**config.mk**
```make
export PLATFORM = asap7
export DESIGN_NAME = acu_mac_seq
export DESIGN_NICKNAME = d
export VERILOG_FILES = /design/src/rtl/acu_pkg.sv /design/src/rtl/acu_mac_seq_acu.sv /design/src/rtl/acu_mac_seq.sv
export SDC_FILE = /design/constraint.sdc
export NUM_CORES = 1
export LEC_CHECK = 0
export BUFFER_PORTS_ARGS = -buffer_cell BUFx4_ASAP7_75t_R
export CAP_MARGIN = 10
export CORE_AREA = 3 3 25.5 30.2
export CORNER = TC
export CTS_BUF_LIST = BUFx8_ASAP7_75t_R
export CTS_CLUSTER_DIAMETER = 15
export DETAILED_ROUTE_END_ITERATION = 10
export DIE_AREA = 0 0 28.5 33.2
export GPL_TIMING_DRIVEN = 0
export PLACE_DENSITY = 0.74
export SETUP_SLACK_MARGIN = 20.0
export SKIP_CTS_REPAIR_TIMING = 1
export SLEW_MARGIN = 10
export SYNTH_ARGS = -nofsm -noshare
export SYNTH_HDL_FRONTEND = slang
export SYNTH_SLANG_ARGS = --single-unit
```
**constraint.sdc**
```tcl
# times in ps, capacitances in fF
create_clock -name clk_i -period 1190 [get_ports clk_i]
set_clock_uncertainty 15 [all_clocks]
set_input_delay 119 -clock clk_i [delete_from_list [all_inputs] [get_ports clk_i]]
set_output_delay 119 -clock clk_i [all_outputs]
set_load 2 [all_outputs]
```
**src/rtl/acu_pkg.sv**
```systemverilog
// Shared opcodes, ACU selects and FSM encoding for the
// accumulate/multiply sequencer.
package acu_pkg;

  localparam logic [1:0] OP_ADD   = 2'b00;
  localparam logic [1:0] OP_MUL   = 2'b01;
  localparam logic [1:0] OP_MAC   = 2'b10;
  localparam logic [1:0] OP_LDACC = 2'b11;

  localparam logic [3:0] SEL_ADD = 4'd0;
  localparam logic [3:0] SEL_MUL = 4'd1;
  localparam logic [3:0] SEL_MAC = 4'd4;

  typedef enum logic [1:0] {
    S_IDLE,
    S_EXEC1,
    S_EXEC2,
    S_RESP
  } state_e;

  typedef struct packed {
    logic [1:0]  op;
    logic [31:0] a;
    logic [31:0] b;
  } cmd_t;

endpackage

```
**src/rtl/acu_mac_seq_acu.sv**
```systemverilog
// Arithmetic core: wide adder and squaring multiplier
// selected by sel_i.
module acu_mac_seq_acu
  import acu_pkg::*;
(
  input  logic [31:0] a_i,
  input  logic [31:0] b_i,
  input  logic [31:0] acc_i,
  input  logic [3:0]  sel_i,
  output logic [32:0] xsum_o,
  output logic [31:0] xprod_o
);

  logic [31:0] sq;

  assign sq = a_i * a_i;

  always_comb begin
    xsum_o  = '0;
    xprod_o = '0;
    unique case (sel_i)
      SEL_ADD: xsum_o = {1'b0, a_i} + {1'b0, b_i};
      SEL_MUL: xprod_o = sq;
      SEL_MAC: begin
        xprod_o = sq;
        xsum_o  = {1'b0, acc_i} + {1'b0, sq};
      end
      default: ;
    endcase
  end

endmodule

```
**src/rtl/acu_mac_seq.sv**
```systemverilog
// Command sequencer around the ACU: ADD, MUL (square),
// MAC into accumulator, and accumulator load.
module acu_mac_seq
  import acu_pkg::*;
#(
  parameter bit SAT_EN = 1'b0
) (
  input  logic        clk_i,
  input  logic        rst_ni,
  input  logic        cmd_valid_i,
  output logic        cmd_ready_o,
  input  logic [1:0]  cmd_op_i,
  input  logic [31:0] cmd_a_i,
  input  logic [31:0] cmd_b_i,
  output logic        rsp_valid_o,
  input  logic        rsp_ready_i,
  output logic [31:0] rsp_data_o,
  output logic        rsp_carry_o,
  output logic [31:0] acc_o,
  output logic        busy_o
);

  state_e      state_q;
  cmd_t        cmd_q;
  logic [31:0] acc_q;
  logic [31:0] prod_q;
  logic [31:0] rsp_data_q;
  logic        rsp_carry_q;

  logic [31:0] acu_a;
  logic [31:0] acu_b;
  logic [3:0]  acu_sel;
  logic [32:0] xsum;
  logic [31:0] xprod;

  // ACU operands come only from registered state.
  always_comb begin
    acu_a   = '0;
    acu_b   = '0;
    acu_sel = SEL_ADD;
    unique case (state_q)
      S_EXEC1: begin
        unique case (cmd_q.op)
          OP_ADD: begin
            acu_a = cmd_q.a;
            acu_b = cmd_q.b;
          end
          OP_MUL, OP_MAC: begin
            acu_a   = cmd_q.a;
            acu_sel = SEL_MUL;
          end
          default: ;
        endcase
      end
      S_EXEC2: begin
        acu_a = prod_q;
        acu_b = acc_q;
      end
      default: ;
    endcase
  end

  acu_mac_seq_acu u_acu (
    .a_i    (acu_a),
    .b_i    (acu_b),
    .acc_i  (acc_q),
    .sel_i  (acu_sel),
    .xsum_o (xsum),
    .xprod_o(xprod)
  );

  always_ff @(posedge clk_i) begin
    if (!rst_ni) begin
      state_q     <= S_IDLE;
      cmd_q       <= '0;
      acc_q       <= '0;
      prod_q      <= '0;
      rsp_data_q  <= '0;
      rsp_carry_q <= 1'b0;
    end else begin
      unique case (state_q)
        S_IDLE: begin
          if (cmd_valid_i) begin
            cmd_q   <= '{op: cmd_op_i, a: cmd_a_i, b: cmd_b_i};
            state_q <= S_EXEC1;
          end
        end
        S_EXEC1: begin
          unique case (cmd_q.op)
            OP_ADD: begin
              rsp_data_q  <= xsum[31:0];
              rsp_carry_q <= xsum[32];
              state_q     <= S_RESP;
            end
            OP_MUL: begin
              rsp_data_q  <= xprod;
              rsp_carry_q <= 1'b0;
              state_q     <= S_RESP;
            end
            OP_MAC: begin
              prod_q  <= xprod;
              state_q <= S_EXEC2;
            end
            default: begin
              acc_q       <= cmd_q.a;
              rsp_data_q  <= cmd_q.a;
              rsp_carry_q <= 1'b0;
              state_q     <= S_RESP;
            end
          endcase
        end
        S_EXEC2: begin
          if (SAT_EN && xsum[32]) begin
            acc_q      <= 32'hFFFF_FFFF;
            rsp_data_q <= 32'hFFFF_FFFF;
          end else begin
            acc_q      <= xsum[31:0];
            rsp_data_q <= xsum[31:0];
          end
          rsp_carry_q <= xsum[32];
          state_q     <= S_RESP;
        end
        default: begin
          if (rsp_ready_i) state_q <= S_IDLE;
        end
      endcase
    end
  end

  // Handshake flags are forced low while reset is held.
  assign cmd_ready_o = rst_ni && (state_q == S_IDLE);
  assign rsp_valid_o = rst_ni && (state_q == S_RESP);
  assign busy_o      = rst_ni && (state_q != S_IDLE);
  assign rsp_data_o  = rsp_data_q;
  assign rsp_carry_o = rsp_carry_q;
  assign acc_o       = acc_q;

endmodule

```
==> run_results.csv, run 1 <==
group,metric,value,unit
status,status,"complete, but fails checks",
status,violations,"setup timing",
grt,grt_pass1_wl,13.43,mm
floorplanning,rows,99,
setup_path,crit_start,"cmd_q[65]",
floorplanning,initial_core_util,0.5509,
power_and_ir_drop,p_leak,413.7,nW
clock_tree,cts_tree,"built",
clock_tree,clock_path_buffers,2,
placement,dpl.hpwl,7.750,mm
route,avgRoutedWirePerCell,2.810,um
timing,clock.fmax,829.9,MHz
synth,ys_top_cells_by_area,"FAx1 18%, DFFHQNx1 14%, XNOR2x2 9.0%",
floorplanning,coreArea,600.5,um^2
grt,track_usage,0.1124,
synth,async_reset_ff_frac,0,
route,m2_length,2.857,mm
power_and_ir_drop,powerDensity,1574,nW/um^2
route,wl,9.285,mm
setup_path,r2r_end,"prod_q[31]",
layout,layout.nets,3456,
route,wl_m4,1.049,mm
power_and_ir_drop,fin_total_pwr,0.0005901,W
min_path,hold_start,"acc_o[17]",
synth,ys.flop_type,"DFFHQNx1",
clock_tree,cts-buffers-inserted,17,
setup_path,end_kind,"register",
layout,drive_above_1_share,0.4543,
grt,grt_max_degree,17,
timing,fin_ws,-14.99,ps
route,drtIter0Drc,667,
grt,grt_pass1_vias,23250,
placement,gp_congestion,0.6840,
timing,setup_viol,2,
setup_path,reg2regPathDepth,31,
floorplanning,die_width,28.50,um
setup_path,arrival,1251,ps
setup_path,crit_type,"reg2reg",
layout,final_util,0.6242,
setup_path,crit_fanout,19,
setup_path,crit_path_start_kind,"register",
floorplanning,dieArea,946.2,um^2
placement,port_buffers,137,
layout,design_area,374.8,um^2
layout,n_antenna_cell,0,
setup_path,reg2reg_from,"cmd_q[65]",
job,drv_cap,0,
synth,ys_ff_latch,164,
clock_tree,cts.sink_count,164,
placement,placed_area,351.1,um^2
timing,rsz0062_at_grt,"true",
clock_tree,htree_num_levels,4,
power_and_ir_drop,vdd_ir_drop_max,0.9716,mV
synth,ys_warn_count,1,
timing,final_hold_viol_count,0,
layout,area_delta_synth_final,13.31,%
timing,final.setup.tns,-20.82,ps
floorplanning,die_h,33.20,um
synth,synthesis.nets,3158,
synth,syn_area,330.8,um^2
synth,synth_top_cell_by_area,"FAx1",
setup_path,slowest_delay,87,ps
clock_tree,clk_latency,68,ps
synth,synthesis.instances,2795,
clock_tree,clock-root-buffer,"BUFx8",
synth,synth_cell_type_count,44,
synth,seq_area_frac_synth,0.1446,
timing,worstMarginPinSlew,131.6,ps
route,num_vias,25590,
route,m3WireLength,4.945,mm
timing,slew_headroom,0.5887,
min_path,hold_path_class,"reg2reg",
timing,finalCritPeriodShare,1.013,
route,drc,0,
route,ant_nets,0,
min_path,min_to,"acc_o[17]",
grt,grt_overflow,0,
synth,yosysTopAreaCellShare,0.1808,
setup_path,reg2reg_slack,-15,ps
min_path,whs_path_depth,1,
timing,drv_slew,0,
clock_tree,clkTransAtPathRegs,19,ps
route,first_pass_iters,5,
synth,avgSynthCellArea,0.1184,um^2
setup_path,cp_slowest_cell,"FAx1",
route,viasPerCell,7.744,
setup_path,worstPathRequired,1236,ps
floorplanning,ios,138,
timing,min_period,1205,ps
==> state kept, by name, indices dropped and copies added, names as in the netlist <==
signal	count
cmd_q	66
acc_o	32
rsp_data_o	32
prod_q	31
state_q	2
rsp_carry_o	1
==> area by class of cell <==
type / instances / area (um^2)
flip-flops and latches: 164 / 47.82
multi-input cells: 1888 / 246.8
clock inverters: 12 / 1.808
plain buffers: 153 / 16.29
repair buffers: 280 / 26.91
clock buffers: 20 / 3.499
fillers: 3023 / 225.6
well taps: 198 / 5.774
inverters: 589 / 25.95
==> synthesized netlist by cell type (3+ instances only) <==
cell and n:
XNOR2x1 6, OA21x2 53, OA211x2 158, NAND3x1 6, AO32x1 13, OR2x2 98, AND2x2 112, OAI21x1 20
AOI211x1 22, XNOR2x2 185, OR4x1 15, OA22x2 52, OR3x1 25, OAI22x1 23, AOI21x1 18, FAx1 293
OA31x2 4, BUFx2 151, INVx1 587, AO221x1 24, AND5x1 5, NOR2x1 187, DFFHQNx1 164, AND4x1 3
AO21x1 98, AO22x1 5, XOR2x2 133, AND3x1 33, NAND2x1 157, MAJx2 124
==> critical path: cells and delay by family, from the launching register on <==
kind / cells / cell delay, ps
compound gates: 1 / 32
xor+xnor: 9 / 310
fa+ha+maj: 8 / 427
buf+inv: 9 / 202
flops: 1 / 57
simple gates: 4 / 140
==> report_power, final <==
part / internal, W / leakage, nW / switching [W]
logic: 0.000121 / 371 / 0.000136
registers: 0.000189 / 36.7 / 0.0000138
clock network: 0.0000626 / 6.19 / 0.0000675
==> cell families after synthesis <==
kind of cell | count (synthesis) | synth area share
adders and majority gates | 417 | 0.2300
buffers and inverters | 743 | 0.1125
AOI/OAI and AO/OA | 497 | 0.1797
and+or+nand+nor | 649 | 0.1754
DFF | 164 | 0.1446
xor gates and xnor gates | 325 | 0.1579
==> worst max path at each step <==
stage / end / slack (ps) / cells after the start
floorplan: prod_q[31] / 20 / 33
global placement: rsp_data_o[30] / -110 / 32
detailed placement: rsp_data_o[31] / -120 / 30
CTS: rsp_data_o[22] / -127 / 30
global route: prod_q[31] / -44 / 32
finish: prod_q[31] / -15 / 31
==> layout by cell type, fill, tap and decap left out, drive strengths merged, types with 113 or more instances in the layout <==
cell      n
FA      293
INV     598
NAND2   157
BUF     453
XOR2    134
OA211   158
MAJ     124
NOR2    189
AND2    113
DFFHQN  164
XNOR2   191
==> metrics by stage <==
step                hold slack (ps)  setup slack [ps]  cells
detailed placement            46.82            -120.5   3130
global route                  49.02            -43.73   3304
floorplan                     44.65             20.29   2795
global placement              46.86            -110.3   3130
CTS                           47.25            -126.5   3162
finish                        47.54            -14.99   3304
==> layer usage <==
layer,track usage,vias to the layer above,share of wire
M7,0.0006433,-,0.0022
M6,0,11,0.0014
M5,0.03195,21,0.043
M4,0.02139,284,0.11
M3,0.2543,2092,0.53
M2,0.2318,14420,0.31
M1,-,8753,-
Power figures use the tool's default switching activity.
==> run 2: changes to the inputs <==
--- a/config.mk
+++ b/config.mk
@@ -13,7 +13,6 @@
 export CTS_CLUSTER_DIAMETER = 15
 export DETAILED_ROUTE_END_ITERATION = 10
 export DIE_AREA = 0 0 28.5 33.2
-export GPL_TIMING_DRIVEN = 0
 export PLACE_DENSITY = 0.74
 export SETUP_SLACK_MARGIN = 20.0
 export SKIP_CTS_REPAIR_TIMING = 1
==> run 2 against run 1 <==
  * The run now ends clean
  * Global-route usage down 1.0 points
  * Utilization decreased by 1.5 points
  * Worst hold slack about the same
  * Critical path type unchanged
  * Highest routed layer unchanged
==> run_results.csv, run 2 (synthesis gave the netlist of run 1 again) <==
group,metric,value,unit
grt,grt_pass1_vias,22280,
floorplanning,die_h,33.20,um
layout,layout_commonest_cell,"INVx1",
clock_tree,htree_num_levels,4,
timing,final_hold_viol_count,0,
grt,track_usage,0.1023,
floorplanning,initial_core_util,0.5509,
route,num_vias,24740,
floorplanning,die_width,28.50,um
placement,port_buffers,137,
setup_path,crit_type,"reg2reg",
timing,clock.fmax,867.5,MHz
setup_path,arrival,1199,ps
layout,final_cell_mix,"584 x INVx1, 293 x FAx1, 185 x XNOR2x2, 182 x NOR2x1, 182 x BUFx3",
floorplanning,dieArea,946.2,um^2
status,status,"complete, no violations",
route,ant_nets,0,
timing,rsz0062_at_grt,"true",
route,viasPerCell,7.686,
route,m3WireLength,4.477,mm
grt,grt_overflow,0,
setup_path,slowest_delay,100,ps
layout,layout.nets,3371,
power_and_ir_drop,p_leak,395.0,nW
job,drv_cap,0,
clock_tree,clk_latency,69,ps
timing,slew_headroom,0.3000,
setup_path,crit_path_start_kind,"register",
setup_path,worstPathRequired,1236,ps
route,m2_length,2.742,mm
clock_tree,cts_tree,"built",
floorplanning,ios,138,
timing,finalCritPeriodShare,0.9687,
setup_path,cp_common_cell,"FAx1",
power_and_ir_drop,vdd_ir_drop_max,0.9053,mV
layout,multi_input_area,246.8,um^2
power_and_ir_drop,fin_total_pwr,0.0005765,W
grt,grt_max_degree,79,
timing,min_period,1153,ps
power_and_ir_drop,powerDensity,1577,nW/um^2
clock_tree,clkTransAtPathRegs,21,ps
timing,setup_viol,0,
route,first_pass_iters,4,
timing,drv_slew,0,
setup_path,cp_slowest_cell,"FAx1",
layout,seq_area,47.82,um^2
timing,worstMarginPinSlew,224.0,ps
floorplanning,coreArea,600.5,um^2
route,wl,8.499,mm
layout,n_antenna_cell,0,
clock_tree,cts-buffers-inserted,17,
floorplanning,rows,99,
layout,largest_register_ffs,66,
grt,grt_pass1_wl,12.51,mm
placement,dpl.hpwl,6.752,mm
route,avgRoutedWirePerCell,2.640,um
clock_tree,clock-root-buffer,"BUFx8",
setup_path,crit_fanout,28,
clock_tree,clock_path_buffers,2,
min_path,hold_path_class,"reg2reg",
layout,drive_above_1_share,0.4359,
route,wl_m4,1.011,mm
route,drc,0,
clock_tree,cts.sink_count,164,
layout,area_delta_synth_final,10.52,%
layout,fillCellCount,2977,
timing,worst_hold_slack,47.54,ps
setup_path,end_kind,"register",
layout,max_flop_register,"cmd_q",
route,drtIter0Drc,560,
placement,gp_congestion,0.6250,
run 2: changes by cell type in the layout (fill, tap and decap cells not counted), sizes merged:
cell and change:
OA22 +3, INV +1, BUF -93, OAI22 +1, NAND2 +1, CKINVDC +2
run 2: layout make-up:
| cell class | instances | area share |
|---|---|---|
| flip-flops and latches | 164 | 0.1308 |
| inverters | 589 | 0.07066 |
| repair buffers | 343 | 0.09196 |
| well taps | 198 | 0.01579 |
| multi-input cells | 1893 | 0.6751 |
| clock buffers | 17 | 0.008135 |
| clock inverters | 15 | 0.007537 |
run 2: per-stage QoR:
step	instance area, um^2	utilization	setup TNS (ps)	setup slack, ps	cells
3_3_place_gp	345.8	0.5758	-37.09	-14.16	3045
4_1_cts	351.5	0.5853	-315.2	-38.68	3077
6_report	365.6	0.6089	0	37.20	3219
2_1_floorplan	331.3	-	0	20.29	2795
5_1_grt	365.6	0.6089	0	13.41	3219
3_5_place_dp	345.8	0.5758	-273.5	-38.51	3045
run 2: worst max-delay path: cells and delay by family (launching register included):
kind,cells,cell delay [ps]
AOI/OAI and AO/OA,6,160
xor gates and xnor gates,1,25
adders and majority gates,10,469
buffers and inverters,9,215
DFF,1,71
and+or+nand+nor,4,166
run 2: routing by layer:
layer / track usage / up-vias / part of all wire
M1: - / 8597 / -
M5: 0.02259 / 4 / 0.030
M4: 0.01842 / 190 / 0.12
M3: 0.2275 / 1876 / 0.53
M7: 0 / - / 0.00094
M2: 0.2225 / 14070 / 0.32
M6: 0 / 2 / 0.00012
run 2: path summary, 6_finish.rpt:
| path | from | to | slack, ps | cells after the start |
|---|---|---|---|---|
| max | state_q[0] | rsp_data_o[30] | 37 | 30 |
| min | acc_o[6] | acc_o[6] | 48 | 1 |
| max reg2reg | state_q[0] | rsp_data_o[30] | 37 | 30 |
| min reg2reg | acc_o[6] | acc_o[6] | 48 | 1 |
run 2: power breakdown:
part           switching [W]  leakage [nW]  total (W)  internal, W
Combinational       0.000128           352   0.000241     0.000113
Clock              0.0000746          6.28   0.000132    0.0000575
Sequential         0.0000143          36.7   0.000203     0.000189
Total               0.000217           395   0.000577     0.000359
